## src/rtl/spi_pwm_cfg_ctrl_pkg.sv

```systemverilog
// spi_pwm_cfg_pkg: shared constants and FSM state type for the SPI PWM
// configuration controller. Optional readback is enabled by the macro
// SPI_PWM_CFG_READBACK_EN (see spi_pwm_cfg_ctrl.sv).
package spi_pwm_cfg_pkg;

   localparam logic [6:0] ADDR_EN_OUT_LO = 7'h00;
   localparam logic [6:0] ADDR_EN_OUT_HI = 7'h01;
   localparam logic [6:0] ADDR_EN_PWM_LO = 7'h02;
   localparam logic [6:0] ADDR_EN_PWM_HI = 7'h03;
   localparam logic [6:0] ADDR_DUTY      = 7'h04;

   localparam int FRAME_BITS = 16;

   typedef enum logic [1:0] {
      IDLE   = 2'd0,
      SHIFT  = 2'd1,
      COMMIT = 2'd2
   } state_t;

endpackage

```

## src/rtl/spi_pwm_cfg_ctrl_if.sv

```systemverilog
// SPI pin bundle. The bus controller drives sclk/copi/ncs and samples cipo;
// the configuration target does the opposite.
interface spi_pwm_cfg_if;

   logic sclk_in;
   logic copi_in;
   logic ncs_in;
   logic cipo_out;

   modport master (output sclk_in, output copi_in, output ncs_in, input cipo_out);
   modport slave  (input sclk_in, input copi_in, input ncs_in, output cipo_out);

endinterface

```

## src/rtl/spi_pwm_cfg_ctrl_sync_edge_det.sv

```systemverilog
// sync_edge_det: multi-flop synchronizer for one asynchronous pin followed by
// a single-flop edge detector. All edge outputs derive from synced values.
module sync_edge_det #(
   parameter int   SYNC_STAGES = 2,
   parameter logic RST_VAL     = 1'b0
) (
   input  logic clk,
   input  logic rst_n,
   input  logic din,
   output logic level,
   output logic rise,
   output logic fall
);

   logic [SYNC_STAGES-1:0] chain;
   logic                   prev;

   // Synchronizer chain plus the history flop used for edge detection.
   always_ff @(posedge clk) begin
      if (!rst_n) begin
         chain <= {SYNC_STAGES{RST_VAL}};
         prev  <= RST_VAL;
      end else begin
         chain <= {chain[SYNC_STAGES-2:0], din};
         prev  <= chain[SYNC_STAGES-1];
      end
   end

   assign level = chain[SYNC_STAGES-1];
   assign rise  = level & ~prev;
   assign fall  = ~level & prev;

endmodule

```

## src/rtl/spi_pwm_cfg_ctrl.sv

```systemverilog
// spi_pwm_cfg_ctrl: SPI mode-0 target that writes the five PWM configuration
// registers from 16-bit frames {rw, addr[6:0], data[7:0]}, MSB first.
// Define SPI_PWM_CFG_READBACK_EN to return register contents on cipo_out
// during read frames; otherwise cipo_out is tied low.
//
// Pins arrive asynchronously through spi.slave; sclk/copi/ncs are each
// synchronized and edge-detected before the FSM sees them. The FSM state is
// exported on state_dbg.
module spi_pwm_cfg_ctrl
   import spi_pwm_cfg_pkg::*;
#(
   parameter int SYNC_STAGES = 2,
   parameter int MAX_ADDR    = 4
) (
   input  logic               clk,
   input  logic               rst_n,
   spi_pwm_cfg_if.slave       spi,
   output logic [7:0]         en_reg_out_7_0,
   output logic [7:0]         en_reg_out_15_8,
   output logic [7:0]         en_reg_pwm_7_0,
   output logic [7:0]         en_reg_pwm_15_8,
   output logic [7:0]         pwm_duty_cycle,
   output logic               frame_err,
   output state_t             state_dbg
);

   localparam logic [6:0] MAX_A = 7'(MAX_ADDR);

   logic sclk_lvl, sclk_rise, sclk_fall;
   logic copi_lvl, copi_rise, copi_fall;
   logic ncs_lvl,  ncs_rise,  ncs_fall;

   sync_edge_det #(.SYNC_STAGES(SYNC_STAGES), .RST_VAL(1'b0)) u_sclk (
      .clk(clk), .rst_n(rst_n), .din(spi.sclk_in),
      .level(sclk_lvl), .rise(sclk_rise), .fall(sclk_fall));

   sync_edge_det #(.SYNC_STAGES(SYNC_STAGES), .RST_VAL(1'b0)) u_copi (
      .clk(clk), .rst_n(rst_n), .din(spi.copi_in),
      .level(copi_lvl), .rise(copi_rise), .fall(copi_fall));

   sync_edge_det #(.SYNC_STAGES(SYNC_STAGES), .RST_VAL(1'b1)) u_ncs (
      .clk(clk), .rst_n(rst_n), .din(spi.ncs_in),
      .level(ncs_lvl), .rise(ncs_rise), .fall(ncs_fall));

   // Only levels/edges the FSM needs are consumed; fold the rest here.
   logic unused_edges;
   assign unused_edges = ^{sclk_lvl, sclk_fall, copi_rise, copi_fall};

   state_t      state;
   logic [15:0] shreg;
   logic [4:0]  cnt;
   logic        fall_held;   // nCS fell while in COMMIT; IDLE picks it up
   logic [7:0]  tx;          // readback shifter, MSB drives cipo

   // Address formed by the 8th SCLK rising edge: shreg[5:0] plus current bit.
   logic [6:0]  rd_addr;
   logic [7:0]  rd_data;
   assign rd_addr = {shreg[5:0], copi_lvl};

   // Register mux for readback; unmapped addresses return zero.
   always_comb begin
      rd_data = 8'h00;
      case (rd_addr)
         ADDR_EN_OUT_LO: rd_data = en_reg_out_7_0;
         ADDR_EN_OUT_HI: rd_data = en_reg_out_15_8;
         ADDR_EN_PWM_LO: rd_data = en_reg_pwm_7_0;
         ADDR_EN_PWM_HI: rd_data = en_reg_pwm_15_8;
         ADDR_DUTY:      rd_data = pwm_duty_cycle;
         default:        rd_data = 8'h00;
      endcase
   end

   // Frame FSM: collect bits while nCS is low, then commit or reject.
   always_ff @(posedge clk) begin
      if (!rst_n) begin
         state           <= IDLE;
         shreg           <= '0;
         cnt             <= '0;
         fall_held       <= 1'b0;
         tx              <= '0;
         frame_err       <= 1'b0;
         en_reg_out_7_0  <= '0;
         en_reg_out_15_8 <= '0;
         en_reg_pwm_7_0  <= '0;
         en_reg_pwm_15_8 <= '0;
         pwm_duty_cycle  <= '0;
      end else begin
         frame_err <= 1'b0;
         case (state)
            IDLE: begin
               tx        <= '0;
               fall_held <= 1'b0;
               if (ncs_fall || (fall_held && !ncs_lvl)) begin
                  shreg <= '0;
                  cnt   <= '0;
                  state <= SHIFT;
               end
            end
            SHIFT: begin
               // An SCLK edge coinciding with nCS rising is dropped.
               if (ncs_rise) begin
                  state <= COMMIT;
               end else if (sclk_rise) begin
                  shreg <= {shreg[14:0], copi_lvl};
                  if (cnt != 5'd17) cnt <= cnt + 5'd1;
`ifdef SPI_PWM_CFG_READBACK_EN
                  if (cnt == 5'd7 && !shreg[6] && rd_addr <= MAX_A)
                     tx <= rd_data;
`endif
               end
`ifdef SPI_PWM_CFG_READBACK_EN
               // The fall right after the 8th rise keeps the MSB on the pin
               // so the controller samples it on the 9th rise.
               else if (sclk_fall && cnt > 5'd8) begin
                  tx <= {tx[6:0], 1'b0};
               end
`endif
            end
            COMMIT: begin
               if (cnt == 5'd16 && shreg[14:8] <= MAX_A) begin
                  if (shreg[15]) begin
                     case (shreg[14:8])
                        ADDR_EN_OUT_LO: en_reg_out_7_0  <= shreg[7:0];
                        ADDR_EN_OUT_HI: en_reg_out_15_8 <= shreg[7:0];
                        ADDR_EN_PWM_LO: en_reg_pwm_7_0  <= shreg[7:0];
                        ADDR_EN_PWM_HI: en_reg_pwm_15_8 <= shreg[7:0];
                        ADDR_DUTY:      pwm_duty_cycle  <= shreg[7:0];
                        default: ;
                     endcase
                  end
               end else begin
                  frame_err <= 1'b1;
               end
               fall_held <= ncs_fall;
               state     <= IDLE;
            end
            default: state <= IDLE;
         endcase
      end
   end

`ifdef SPI_PWM_CFG_READBACK_EN
   assign spi.cipo_out = tx[7];
`else
   assign spi.cipo_out = 1'b0;
   logic unused_tx;
   assign unused_tx = ^{tx, rd_data};
`endif

   assign state_dbg = state;

endmodule
```

## src/flat_wrapper.sv

```systemverilog
// flat-port wrapper written by rule: the top's interface ports become plain ports
module spi_pwm_cfg_ctrl_flat import spi_pwm_cfg_pkg::*;
#(
   parameter int SYNC_STAGES = 2,
   parameter int MAX_ADDR    = 4
)
  (clk, rst_n, en_reg_out_7_0, en_reg_out_15_8, en_reg_pwm_7_0, en_reg_pwm_15_8, pwm_duty_cycle, frame_err, state_dbg, spi_sclk_in, spi_copi_in, spi_ncs_in, spi_cipo_out);
  spi_pwm_cfg_if spi_i ();
  input  logic clk;
  input  logic rst_n;
  output logic [7:0] en_reg_out_7_0;
  output logic [7:0] en_reg_out_15_8;
  output logic [7:0] en_reg_pwm_7_0;
  output logic [7:0] en_reg_pwm_15_8;
  output logic [7:0] pwm_duty_cycle;
  output logic frame_err;
  output state_t state_dbg;
  input wire logic [$bits(spi_i.sclk_in)-1:0] spi_sclk_in;
  input wire logic [$bits(spi_i.copi_in)-1:0] spi_copi_in;
  input wire logic [$bits(spi_i.ncs_in)-1:0] spi_ncs_in;
  output wire logic [$bits(spi_i.cipo_out)-1:0] spi_cipo_out;
  assign spi_i.sclk_in = spi_sclk_in;
  assign spi_i.copi_in = spi_copi_in;
  assign spi_i.ncs_in = spi_ncs_in;
  assign spi_cipo_out = spi_i.cipo_out;
  spi_pwm_cfg_ctrl #(.SYNC_STAGES(SYNC_STAGES), .MAX_ADDR(MAX_ADDR)) u_core (.clk(clk), .rst_n(rst_n), .spi(spi_i), .en_reg_out_7_0(en_reg_out_7_0), .en_reg_out_15_8(en_reg_out_15_8), .en_reg_pwm_7_0(en_reg_pwm_7_0), .en_reg_pwm_15_8(en_reg_pwm_15_8), .pwm_duty_cycle(pwm_duty_cycle), .frame_err(frame_err), .state_dbg(state_dbg));
endmodule
```

## config.mk

```make
export PLATFORM = ihp-sg13g2
export DESIGN_NAME = spi_pwm_cfg_ctrl_flat
export DESIGN_NICKNAME = d
export VERILOG_FILES = /design/src/rtl/spi_pwm_cfg_ctrl_pkg.sv /design/src/rtl/spi_pwm_cfg_ctrl_if.sv /design/src/rtl/spi_pwm_cfg_ctrl_sync_edge_det.sv /design/src/rtl/spi_pwm_cfg_ctrl.sv /design/src/flat_wrapper.sv
export SDC_FILE = /design/constraint.sdc
export NUM_CORES = 1
export LEC_CHECK = 0
export BUFFER_PORTS_ARGS = -buffer_cell sg13g2_buf_1
export CORE_ASPECT_RATIO = 2
export CORE_MARGIN = 25
export CORE_UTILIZATION = 32
export DETAILED_ROUTE_END_ITERATION = 6
export HOLD_SLACK_MARGIN = 0.15
export SLEW_MARGIN = 40
export SYNTH_ARGS = -nofsm -noshare
export SYNTH_HDL_FRONTEND = slang
export SYNTH_SLANG_ARGS = --single-unit
export TNS_END_PERCENT = 30
```

## constraint.sdc

```tcl
create_clock -name clk -period 2.9 [get_ports clk]
set_clock_uncertainty 0.1 [all_clocks]
set_input_delay 0 -clock clk [delete_from_list [all_inputs] [get_ports clk]]
set_output_delay 0 -clock clk [all_outputs]
set_load 0.03 [all_outputs]
```

# == Word level (Yosys, flattened, before mapping) ==
# Cells that the tools add are included.
# word_totals
register_bits,73
latchBits,0
ramBits,0
mem_bits_ro,0
n_memories,0
# op_classes
addsub,1
n_mul,0
div,0
n_lt_le_gt_ge,1
n_eq_ne,13
n_shift,0
muxes,14
n_bitwise,6
reduce_logical,17
# ops
op,count
2-to-1 mux 16 bit,3
one-hot mux 16 bit (2 select lines),1
AND reduction 4 bit,6
2-to-1 mux 5 bit,4
equality test 7 x 2 -> 1 bit (second input constant),2
one-hot mux 5 bit (2 select lines),1
inequality test 2 x 1 -> 1 bit (second input constant),4
equality test 7 x 1 -> 1 bit (second input constant),1
equality test 7 x 3 -> 1 bit (second input constant),1
<= comparator 7 x 3 -> 1 bit (second input constant),1
logical NOT 7 bit,1
adder 5 x 1 -> 5 bit (second input constant),1
equality test 5 bit (second input constant),1
inequality test 5 bit (second input constant),1
AND reduction 5 bit,1
2-to-1 mux 2 bit,2
one-hot mux 2 bit (2 select lines),1
AND reduction 2 bit,2
nonzero test 2 bit,2
bitwise AND 1 bit,3
NOT 1 bit,3
equality test 2 x 1 -> 1 bit (second input constant),1
equality test 2 bit (second input constant),1
logical AND 1 bit,2
6 further kinds,6

# == Depth between registers and ports, before layout ==
# Gate-level depths: netlist of the first run.
# logic_depth
word_depth,5
mapped_depth,7

# == Cells and area by module ==
# From an unflattened synthesis of the first run, not the netlist that was laid out.
# hier_totals
hier_cells,317
area_unflattened_um2,6139.9
# by_module_without_submodules
mod,n_inst,cells_each,area_each_um2,seq_area_each_um2
spi_pwm_cfg_ctrl,1,290,5519.4,3184.3
sync_edge_det,3,9,206.8,147.0

# == Least setup slack after synthesis of the first run ==
# No wires, ideal clock.
# synth_path
path_type,reg-to-reg
start,reg u_core.state[1] (netlist: u_core.state_dbg[1])
end,reg u_core.en_reg_out_15_8[0]
setup_time_ps,122
t_arrival_ps,1053
required_ps,2678
path_slack_ps,1626
path_stages_with_launch,6
path_buffers,1
cell_sequence,dfrbpq_1 nand3b_1 nor4_2 and4_1 buf_8 mux2_1
# synth_via
elab_chain_len,2
# synth_lines
item,line,source
from (decl),spi_pwm_cfg_ctrl.sv:49,state_t state;
from (signal assigned),spi_pwm_cfg_ctrl.sv:76,state <= IDLE;
from (signal assigned),spi_pwm_cfg_ctrl.sv:96,state <= SHIFT;
from (signal assigned),spi_pwm_cfg_ctrl.sv:102,state <= COMMIT;
equality test 2 bit,spi_pwm_cfg_ctrl.sv:89,case (state)
AND reduction 4 bit (no source line),--,
to (signal assigned),spi_pwm_cfg_ctrl.sv:124,ADDR_EN_OUT_HI: en_reg_out_15_8 <= shreg[7:0];
to (decl),spi_pwm_cfg_ctrl.sv:19,"output logic [7:0] en_reg_out_15_8,"
# Every way passes these cells.
# A chain may end at the register's enable or synchronous reset.

# == Worst setup path in the final report of the first run ==
# layout_path
start,reg u_core.cnt[0]
end,reg u_core.en_reg_pwm_7_0[0]
# layout_via
elab_chain_len,3
# layout_lines
item,line,source
from (decl),spi_pwm_cfg_ctrl.sv:51,logic [4:0] cnt;
from (signal assigned),spi_pwm_cfg_ctrl.sv:105,if (cnt != 5'd17) cnt <= cnt + 5'd1;
equality test 5 bit,spi_pwm_cfg_ctrl.sv:120,if (cnt == 5'd16 && shreg[14:8] <= MAX_A) begin
logical AND 1 bit,spi_pwm_cfg_ctrl.sv:120,
AND reduction 4 bit (no source line),--,
to (signal assigned),spi_pwm_cfg_ctrl.sv:125,ADDR_EN_PWM_LO: en_reg_pwm_7_0 <= shreg[7:0];
to (decl),spi_pwm_cfg_ctrl.sv:20,"output logic [7:0] en_reg_pwm_7_0,"
# Every way passes these cells.

==> impl_metrics.env, run 1 <==
export IMPL_diodes=0
export IMPL_dieArea_sq_mm=0.0377
export IMPL_hold_depth=1
export IMPL_power_switching_w=0.000390
export IMPL_clk_latency_ps=300
export IMPL_worstMarginPinSlew_ps=659
export IMPL_routedWlPerCell_um=25.0
export IMPL_cp_required_ps=2970
export IMPL_seq_area_frac_synth_pct=55.6
export IMPL_port_buffers=47
export IMPL_irDropWorstVdd_uv=2350
export IMPL_path_cells="or3_1 -> nor4_2 -> nand4_1 -> mux2_1"
export IMPL_max_stage_delay_ps=590
export IMPL_synth_cell_types=30
export IMPL_dr_wl_metal4_um=594
export IMPL_grt_usage_pct=4.82
export IMPL_finalHoldViolations=0
export IMPL_crit_family="simple AND/OR/NAND/NOR gates"
export IMPL_syn_area_sq_mm=0.00644
export IMPL_cts_inserted_buffers=17
export IMPL_chipWidth_um=150
export IMPL_cts_tree="built"
export IMPL_drt_pass1_iterations=4
export IMPL_critPathBufInv=0
export IMPL_fin_crit_ps=1700
export IMPL_r2r_end="u_core.en_reg_pwm_7_0[0]$_SDFFE_PN0P_"
export IMPL_intPower_w=0.00222
export IMPL_antenna_found_initial=0
export IMPL_reg2reg_depth=4
export IMPL_cts_repair_resized=0
export IMPL_cts_root_buf="buf_8"
export IMPL_drt_wl_total_mm=12.7
export IMPL_vias_per_cell=5.68
export IMPL_drv_fanout=1
export IMPL_tns_ps=0
export IMPL_grt_max_degree=17
export IMPL_design_core_area_sq_mm=0.0196
export IMPL_fill_cells=1220
export IMPL_synth_avg_cell_area_sq_um=18.0
export IMPL_cp_start_kind="flip-flop"
export IMPL_die_h_um=251
export IMPL_metal3_length_mm=4.61
export IMPL_endpoint_kind="flip-flop"
export IMPL_slew_headroom_pct=73.7
export IMPL_dp_slack_ps=1200
export IMPL_hold_start="u_core.u_sclk.chain[0]$_SDFF_PN0_"
export IMPL_grt_pass1_wl_mm=19.2
export IMPL_post_route_period_util_pct=58.6
export IMPL_fin_util_pct=41.7
export IMPL_p_sw_share_pct=15.0
export IMPL_fin_hold_ws_ps=163
export IMPL_setup_viol=0
export IMPL_hold_class="flip-flop to flip-flop"
export IMPL_pwr_share_seq_pct=52.5
export IMPL_synth_top_area_share_pct=55.6
export IMPL_drv_cap=0
export IMPL_synth_main_ff_cell="dfrbpq_1"
export IMPL_p_comb_share_pct=2.4
export IMPL_h_tree_depth=4
export IMPL_path_max_fanout=8
export IMPL_rrSetupSlack_ps=1200
export IMPL_outcome="finished with violations"
export IMPL_synthSimpleGateAreaFrac_pct=19.2
export IMPL_clk_pin_slew_ps=30
export IMPL_drt_initial_drc_count=177
export IMPL_crit_type="flip-flop to flip-flop"
export IMPL_fin_nets=506
export IMPL_place_congestion=0.475
export IMPL_synthTopCellsByArea="dfrbpq_1, mux2_1, nand4_1"
export IMPL_remaining_drc_errors=0
export IMPL_numClockSinks=73
export IMPL_p_clk_share_pct=45.2
export IMPL_synth_seq_cells=73
export IMPL_hold_path_end="u_core.u_sclk.chain[1]$_SDFF_PN0_"
export IMPL_rows=52
export IMPL_cts_buffer_depth=2
export IMPL_p_leak_nw=754
export IMPL_synth_comb_area_leader="simple AND/OR/NAND/NOR gates"
export IMPL_synth_compound_area_share_pct=11.4
export IMPL_ys_warn_count=1
export IMPL_ant_nets=0
export IMPL_vias=2872
export IMPL_synthCells=357
export IMPL_rsz0062_at_grt="false"
export IMPL_total_power_w=0.00261
export IMPL_cp_slowest_cell="nand4_1"
export IMPL_yosysTopAreaCell="dfrbpq_1"
export IMPL_dp_hpwl_mm=9.95
export IMPL_r2r_start="u_core.cnt[0]$_SDFFE_PN0P_"
export IMPL_synth_area_mux_share_pct=7.61
export IMPL_start_util_pct=32.8
export IMPL_grt_overflow=0
export IMPL_worst_slack_ps=1200
export IMPL_syn_to_final_growth_pct=27.1
export IMPL_wl_metal2_mm=7.46
export IMPL_violations="max-fanout violations"
export IMPL_slew_viol_final=0
export IMPL_arrival_ps=1770
export IMPL_power_density_mw_per_mm2=319
export IMPL_taps=0
export IMPL_fmax_ghz=0.588
export IMPL_synth_xor_xnor_area_share_pct=0
export IMPL_ioPinCount=49
export IMPL_grt_pass1_vias=2822
export IMPL_drive_above_1_share_pct=3.95
-- final cells by class --
type,instances,area [sq um],area share (%)
inverters,24,131,1.60
multi-input cells,227,2450,30.0
repair buffers,84,691,8.45
flip-flops and latches,73,3580,43.7
clock inverters,7,38.1,0.466
clock buffers,17,749,9.16
tie cells,74,537,6.57
-- state kept, by name, summed over array words and instances (netlist names), 2 cells and up --
| register | cells |
|---|---|
| u_core.en_reg_pwm_7_0 | 8 |
| u_core.cnt | 5 |
| u_core.pwm_duty_cycle | 8 |
| u_core.u_sclk.chain | 2 |
| u_core.shreg | 16 |
| u_core.en_reg_pwm_15_8 | 8 |
| u_core.state_dbg | 2 |
| u_core.en_reg_out_7_0 | 8 |
| u_core.u_ncs.chain | 2 |
| u_core.en_reg_out_15_8 | 8 |
| u_core.u_copi.chain | 2 |
-- what timing repair did --
item                      in CTS  in global routing
setup buffers                  0                  0
hold endpoints to repair      25                  0
hold buffers                   9                  0
-- cell usage after synthesis (all sizes together) (4+ instances only) --
library cell	count
nand4	32
nor2b	5
nor4	4
dfrbpq	73
buf	31
nand2b	5
and2	32
nor3	9
inv	24
nor2	18
mux2	27
o21ai	19
nand3	11
a21o	17
a21oi	35
-- layout by cell type (no fill, tap or decap), types with 3 or more instances in the layout --
master         instances
buf_1                 75
dfrbpq_1              73
tiehi                 73
a21oi_1               35
and2_1                32
nand4_1               32
inv_1                 31
mux2_1                27
o21ai_1               19
nor2_1                18
a21o_1                17
buf_16                16
nand3_1               11
dlygate4sd3_1          9
nor3_1                 8
nand2b_1               5
nor2b_1                5
nand2_1                3
-- worst max path at each step --
stage / from / to / cells after the start
global placement: u_core.cnt[0]$_SDFFE_PN0P_ / u_core.en_reg_pwm_7_0[7]$_SDFFE_PN0P_ / 4
detailed placement: u_core.cnt[0]$_SDFFE_PN0P_ / u_core.en_reg_pwm_7_0[0]$_SDFFE_PN0P_ / 4
finish: u_core.cnt[0]$_SDFFE_PN0P_ / u_core.en_reg_pwm_7_0[0]$_SDFFE_PN0P_ / 4
global route: u_core.state_dbg[1]$_SDFFE_PN0P_ / u_core.en_reg_pwm_7_0[0]$_SDFFE_PN0P_ / 4
floorplan: u_core.state_dbg[1]$_SDFFE_PN0P_ / u_core.en_reg_out_15_8[0]$_SDFFE_PN0P_ / 5
CTS: u_core.cnt[4]$_SDFFE_PN0P_ / u_core.en_reg_pwm_7_0[3]$_SDFFE_PN0P_ / 4
-- metal layers --
metal | track usage [%] | vias to the layer above | part of all wire (%)
Metal1 | - | 1522 | -
Metal2 | 13.9 | 1261 | 59
Metal3 | 6.18 | 89 | 36
Metal4 | 0.0243 | 0 | 4.7
Metal5 | 0 | - | 0
-- power groups by stage --
stage | registers (W) | logic [W] | clock network, W
after global routing | 0.00137 | 0.0000701 | 0.00124
after CTS | 0.00137 | 0.0000601 | 0.00120
after floorplan | 0.00138 | 0.0000402 | 0
after global placement | 0.00138 | 0.0000519 | 0
final | 0.00137 | 0.0000620 | 0.00118
after detailed placement | 0.00138 | 0.0000529 | 0
-- cell families after synthesis --
| family | after synthesis |
|---|---|
| other cells | 2 |
| buf+inv | 55 |
| compound gates | 73 |
| simple gates | 127 |
| flops | 73 |
| mux | 27 |
-- metrics by stage --
step / cells / instance area [sq um]
floorplan: 429 / 6960
global placement: 473 / 7240
detailed placement: 473 / 7240
CTS: 506 / 8180
global route: 506 / 8180
finish: 506 / 8180
(Power assumes the default switching activity.)
==> inputs of run 2 (changes only) <==
--- a/config.mk
+++ b/config.mk
@@ -5,6 +5,7 @@
 export SDC_FILE = /design/constraint.sdc
 export NUM_CORES = 1
 export LEC_CHECK = 0
+export ABC_AREA = 1
 export BUFFER_PORTS_ARGS = -buffer_cell sg13g2_buf_1
 export CORE_ASPECT_RATIO = 2
 export CORE_MARGIN = 25
==> constraint.sdc (replaced) <==
create_clock -name clk -period 1.55 [get_ports clk]
set_clock_uncertainty 0.1 [all_clocks]
set_input_delay 0 -clock clk [delete_from_list [all_inputs] [get_ports clk]]
set_output_delay 0 -clock clk [all_outputs]
set_load 0.03 [all_outputs]
==> impl_metrics.env, run 2 <==
export IMPL_outcome="finished with violations"
export IMPL_violations="max-fanout violations"
export IMPL_startpoint="u_core.shreg[12]$_SDFFE_PN0P_"
export IMPL_yosysTopAreaCell="dfrbpq_1"
export IMPL_clk_pin_slew_ps=30
export IMPL_fin_nets=602
export IMPL_rrSetupSlack_ps=140
export IMPL_largest_reg_flops=16
export IMPL_grt_usage_pct=4.68
export IMPL_fmax_ghz=0.711
export IMPL_r2r_end="u_core.en_reg_pwm_7_0[3]$_SDFFE_PN0P_"
export IMPL_grt_overflow=0
export IMPL_syn_area_sq_mm=0.00689
export IMPL_drv_fanout=1
export IMPL_ys_warn_count=1
export IMPL_drt_wl_total_mm=12.8
export IMPL_hold_class="flip-flop to flip-flop"
export IMPL_regMostFlops="u_core.shreg"
export IMPL_synthTopCellsByArea="dfrbpq_1, nand2_2, nand4_1"
export IMPL_dieArea_sq_mm=0.0396
export IMPL_ant_nets=0
export IMPL_drt_initial_drc_count=167
export IMPL_cp_slowest_cell="dfrbpq_1"
export IMPL_synth_common_cells="dfrbpq_1, inv_1, nand2_1"
export IMPL_p_leak_nw=818
export IMPL_vias_per_cell=5.13
export IMPL_rows=54
export IMPL_synth_top_area_share_pct=51.9
export IMPL_h_tree_depth=4
export IMPL_drv_cap=0
export IMPL_remaining_drc_errors=0
export IMPL_dp_hpwl_mm=10.3
export IMPL_post_route_period_util_pct=90.7
export IMPL_path_cells="nor2_2 -> nand2_2 -> nor2b_2 -> nand2_2 -> nor3_2 -> buf_2 -> nand3_1 -> buf_1 -> nand2_1 -> nand2_1 -> nor2b_1"
export IMPL_drt_pass1_iterations=4
export IMPL_die_h_um=258
export IMPL_cp_required_ps=1630
export IMPL_hold_start="u_core.u_sclk.chain[0]$_SDFF_PN0_"
export IMPL_grt_pass1_vias=3102
export IMPL_power_density_mw_per_mm2=575
export IMPL_mostFrequentLayoutCells="buf_1, dfrbpq_1, tiehi, inv_1, nand2_1"
export IMPL_layout_cells_non_filler=602
export IMPL_cts_buffer_depth=2
export IMPL_port_buffers=47
export IMPL_ioPinCount=49
export IMPL_routedWlPerCell_um=21.3
export IMPL_post_dp_cell_area_sq_mm=0.00768
export IMPL_start_util_pct=32.7
export IMPL_placed_cells=567
export IMPL_place_congestion=0.502
export IMPL_reg2reg_depth=11
export IMPL_max_stage_delay_ps=190
export IMPL_slew_headroom_pct=90.0
export IMPL_slew_viol_final=0
export IMPL_design_core_area_sq_mm=0.0211
export IMPL_chipWidth_um=154
export IMPL_synth_avg_cell_area_sq_um=15.8
export IMPL_cp_start_kind="flip-flop"
export IMPL_synth_most_common_cell="dfrbpq_1"
export IMPL_synth_seq_cells=73
export IMPL_cts_inserted_buffers=17
export IMPL_clk_latency_ps=300
export IMPL_fin_crit_ps=1410
export IMPL_grt_pass1_wl_mm=20.2
export IMPL_endpoint="u_core.en_reg_pwm_7_0[3]$_SDFFE_PN0P_"
export IMPL_syn_to_final_growth_pct=25.3
export IMPL_antenna_found_initial=0
export IMPL_synth_main_ff_cell="dfrbpq_1"
export IMPL_finalHoldViolations=0
export IMPL_synth_cell_types=25
export IMPL_cts_tree="built"
export IMPL_worstMarginPinSlew_ps=251
export IMPL_cts_root_buf="buf_8"
export IMPL_taps=0
export IMPL_endpoint_kind="flip-flop"
export IMPL_final_common_cell="buf_1"
export IMPL_grt_max_degree=17
export IMPL_stdcell_area_sq_mm=0.00864
export IMPL_dp_slack_ps=123
export IMPL_diodes=0
export IMPL_fin_hold_ws_ps=158
export IMPL_r2r_start="u_core.shreg[12]$_SDFFE_PN0P_"
export IMPL_vias=3090
export IMPL_setup_viol=0
export IMPL_irDropWorstVdd_uv=8580
export IMPL_numClockSinks=73
export IMPL_seq_area_frac_synth_pct=51.9
export IMPL_rsz0062_at_grt="true"
export IMPL_crit_type="flip-flop to flip-flop"
export IMPL_worst_slack_ps=145
export IMPL_drive_above_1_share_pct=16.3
export IMPL_tns_ps=0
export IMPL_synthCells=435
export IMPL_path_max_fanout=8
export IMPL_arrival_ps=1480
-- run 2: cell count changes in the layout (fill, tap and decap cells not counted), moves of 21 or more --
cell / previous run / this run
mux2_1: 27 / 0
and2_1: 32 / 0
nor2_1: 18 / 39
nand2_1: 3 / 49
inv_1: 31 / 63
nand2_2: 0 / 37
-- run 2: worst min-delay path by stage --
stage / cells past startpoint / slack [ps] / endpoint
5_1_grt: 2 / 170 / u_core.u_sclk.chain[1]$_SDFF_PN0_
3_5_place_dp: 3 / 50 / u_core.u_sclk.chain[0]$_SDFF_PN0_
3_3_place_gp: 3 / 40 / u_core.u_sclk.chain[0]$_SDFF_PN0_
2_1_floorplan: 2 / -20 / u_core.u_copi.chain[0]$_SDFF_PN0_
4_1_cts: 2 / 150 / u_core.u_copi.chain[1]$_SDFF_PN0_
6_report: 2 / 160 / u_core.u_sclk.chain[1]$_SDFF_PN0_
-- run 2: where the power goes --
| part | switching, W | total [W] | internal [W] |
|---|---|---|---|
| Combinational | 0.000112 | 0.000159 | 0.0000477 |
| Sequential | 0.0000200 | 0.00261 | 0.00259 |
| Clock | 0.000646 | 0.00220 | 0.00156 |
| Total | 0.000778 | 0.00497 | 0.00419 |
-- run 2: cell families after synthesis --
logic type	after synthesis	share of synthesized area [%]
AOI/OAI and AO/OA	43	5.66
buffers and inverters	88	10.6
DFF	73	51.9
other	2	0.211
and+or+nand+nor	229	31.7
-- run 2: area by class of cell --
class | count | area, sq um
clock buffer | 17 | 749
clock inverter | 7 | 38.1
fill | 1348 | 12400
inverter | 61 | 348
multi-input combinational | 272 | 2580
sequential | 73 | 3580
tie | 74 | 537
timing repair buffer | 98 | 813
-- run 2: worst max-delay path, delay by kind of cell (launching register included) --
kind                   cells  cell delay, ps
and+or+nand+nor            9             670
DFF                        1             190
buffers and inverters      2             320
-- run 2: routing by layer --
layer / track usage [%] / up-vias / wire [um]
Metal5: 0 / - / 0
Metal4: 0.0810 / 0 / 290
Metal3: 5.90 / 56 / 4530
Metal2: 13.7 / 1339 / 8010
Metal1: - / 1695 / -
-- run 2: what timing repair did --
action,CTS,global route
gates resized for setup,0,3
endpoints found under the setup margin,0,19
setup buffers,0,2
endpoints found under the hold margin,29,1
hold buffers,8,1
-- run 2: stage by stage --
stage	total power, W	utilization (%)
2_1_floorplan	0.00274	-
3_3_place_gp	0.00276	36.5
3_5_place_dp	0.00277	36.5
4_1_cts	0.00500	40.8
5_1_grt	0.00511	41.0
6_report	0.00497	41.0
==> inputs of run 3 (changes only) <==
--- a/config.mk
+++ b/config.mk
@@ -5,7 +5,6 @@
 export SDC_FILE = /design/constraint.sdc
 export NUM_CORES = 1
 export LEC_CHECK = 0
-export ABC_AREA = 1
 export BUFFER_PORTS_ARGS = -buffer_cell sg13g2_buf_1
 export CORE_ASPECT_RATIO = 2
 export CORE_MARGIN = 25
==> impl_metrics.env, run 3 (same netlist as run 1, synthesis figures left out) <==
export IMPL_cp_start_kind="flip-flop"
export IMPL_grt_pass1_wl_mm=19.2
export IMPL_h_tree_depth=4
export IMPL_numClockSinks=73
export IMPL_ioPinCount=49
export IMPL_path_cells="or3_1 -> nor4_2 -> and4_2 -> mux2_1"
export IMPL_register_area_sq_mm=0.00358
export IMPL_largest_reg_flops=16
export IMPL_cts_root_buf="buf_8"
export IMPL_post_route_period_util_pct=89.3
export IMPL_power_density_mw_per_mm2=589
export IMPL_cp_required_ps=1620
export IMPL_antenna_found_initial=0
export IMPL_slew_viol_final=0
export IMPL_drt_wl_total_mm=12.5
export IMPL_remaining_drc_errors=0
export IMPL_chipWidth_um=150
export IMPL_max_stage_delay_ps=330
export IMPL_drive_above_1_share_pct=4.66
export IMPL_worst_slack_ps=166
export IMPL_arrival_ps=1450
export IMPL_cp_slowest_cell="and4_2"
export IMPL_violations="max-fanout violations"
export IMPL_diodes=0
export IMPL_crit_family="simple AND/OR/NAND/NOR gates"
export IMPL_irDropWorstVdd_uv=5200
export IMPL_cts_tree="built"
export IMPL_total_power_w=0.00487
export IMPL_regMostFlops="u_core.shreg"
export IMPL_worstMarginPinSlew_ps=381
export IMPL_slew_headroom_pct=84.8
export IMPL_dp_slack_ps=139
export IMPL_fmax_ghz=0.723
export IMPL_fill_cells=1215
export IMPL_final_common_cell="buf_1"
export IMPL_endpoint_kind="flip-flop"
export IMPL_multi_input_area_sq_mm=0.00246
export IMPL_p_leak_nw=749
export IMPL_finalHoldViolations=0
export IMPL_vias=2867
export IMPL_grt_usage_pct=4.82
export IMPL_clk_pin_slew_ps=30
export IMPL_hold_class="flip-flop to flip-flop"
export IMPL_postCtsSetupRepairBufs=0
export IMPL_fin_util_pct=42.1
export IMPL_fin_nets=515
export IMPL_ant_nets=0
export IMPL_path_max_fanout=8
export IMPL_grt_max_degree=17
export IMPL_dp_hpwl_mm=10.0
export IMPL_critPathBufInv=0
export IMPL_routedWlPerCell_um=24.3
export IMPL_rsz0062_at_grt="false"
export IMPL_place_congestion=0.472
export IMPL_start_util_pct=32.8
export IMPL_port_buffers=47
export IMPL_drt_pass1_iterations=4
export IMPL_mostFrequentLayoutCells="buf_1, dfrbpq_1, tiehi, a21oi_1"
export IMPL_vias_per_cell=5.57
export IMPL_drt_initial_drc_count=152
export IMPL_placed_cells=481
export IMPL_grt_pass1_vias=2812
export IMPL_die_h_um=251
export IMPL_cts_inserted_buffers=17
export IMPL_cts_buffer_depth=2
export IMPL_taps=0
export IMPL_tns_ps=0
export IMPL_grt_overflow=0
export IMPL_crit_type="flip-flop to flip-flop"
export IMPL_rows=52
export IMPL_syn_to_final_growth_pct=28.3
export IMPL_clk_latency_ps=310
export IMPL_dieArea_sq_mm=0.0377
export IMPL_fin_crit_ps=1380
export IMPL_layout_cells_non_filler=515
export IMPL_setup_viol=0
export IMPL_drv_cap=0
export IMPL_outcome="finished with violations"
export IMPL_drv_fanout=1
export IMPL_design_core_area_sq_mm=0.0196
==> run 3: cell types whose count changed in the layout (fill, tap and decap cells not counted), sizes merged, moves of 3 or more <==
cell	delta
mux2	+27
nor4	+3
nor2b	-32
a21o	+17
a21oi	+13
and2	+32
inv	-37
buf	-6
nand2	-83
nor2	-27
==> run 3: final cells by class <==
class,count,area share [%]
clock inverters,7,0.461
clock buffers,17,9.07
repair buffers,93,9.34
flip-flops and latches,73,43.3
inverters,24,1.58
multi-input cells,227,29.7
tie cells,74,6.50
==> run 3: what timing repair did <==
action | in CTS | in global routing
endpoints found under the hold margin | 27 | 1
hold buffers | 9 | 1
endpoints found under the setup margin | 0 | 4
gates resized for setup | 0 | 2
==> run 3: where the power goes <==
group          total (W)  switching (W)  internal [W]
clock network    0.00219       0.000631       0.00156
logic           0.000119      0.0000816     0.0000372
registers        0.00256     0.00000396       0.00255
==> run 3: per-layer routing <==
metal	GRT usage, %	up-vias	share of wire, %	wire length (um)
Metal5	0	-	0	0
Metal2	14.1	1254	59	7350
Metal1	-	1545	-	-
Metal4	0	0	4.7	593
Metal3	6.08	68	37	4590
==> run 3: path summary, 6_finish.rpt <==
check	cells after the start	slack (ps)	endpoint	from
min reg2reg	1	160	u_core.u_copi.chain[1]$_SDFF_PN0_	u_core.u_copi.chain[0]$_SDFF_PN0_
min	1	160	u_core.u_copi.chain[1]$_SDFF_PN0_	u_core.u_copi.chain[0]$_SDFF_PN0_
max	4	170	u_core.en_reg_out_15_8[2]$_SDFFE_PN0P_	u_core.cnt[0]$_SDFFE_PN0P_
max reg2reg	4	170	u_core.en_reg_out_15_8[2]$_SDFFE_PN0P_	u_core.cnt[0]$_SDFFE_PN0P_
==> run 3: through the flow <==
stage               hold WS (ps)  instance area [sq um]
floorplan                  -8.72                   6960
global placement            50.2                   7300
detailed placement          50.8                   7300
CTS                          160                   8240
global route                 167                   8260
finish                       161                   8260
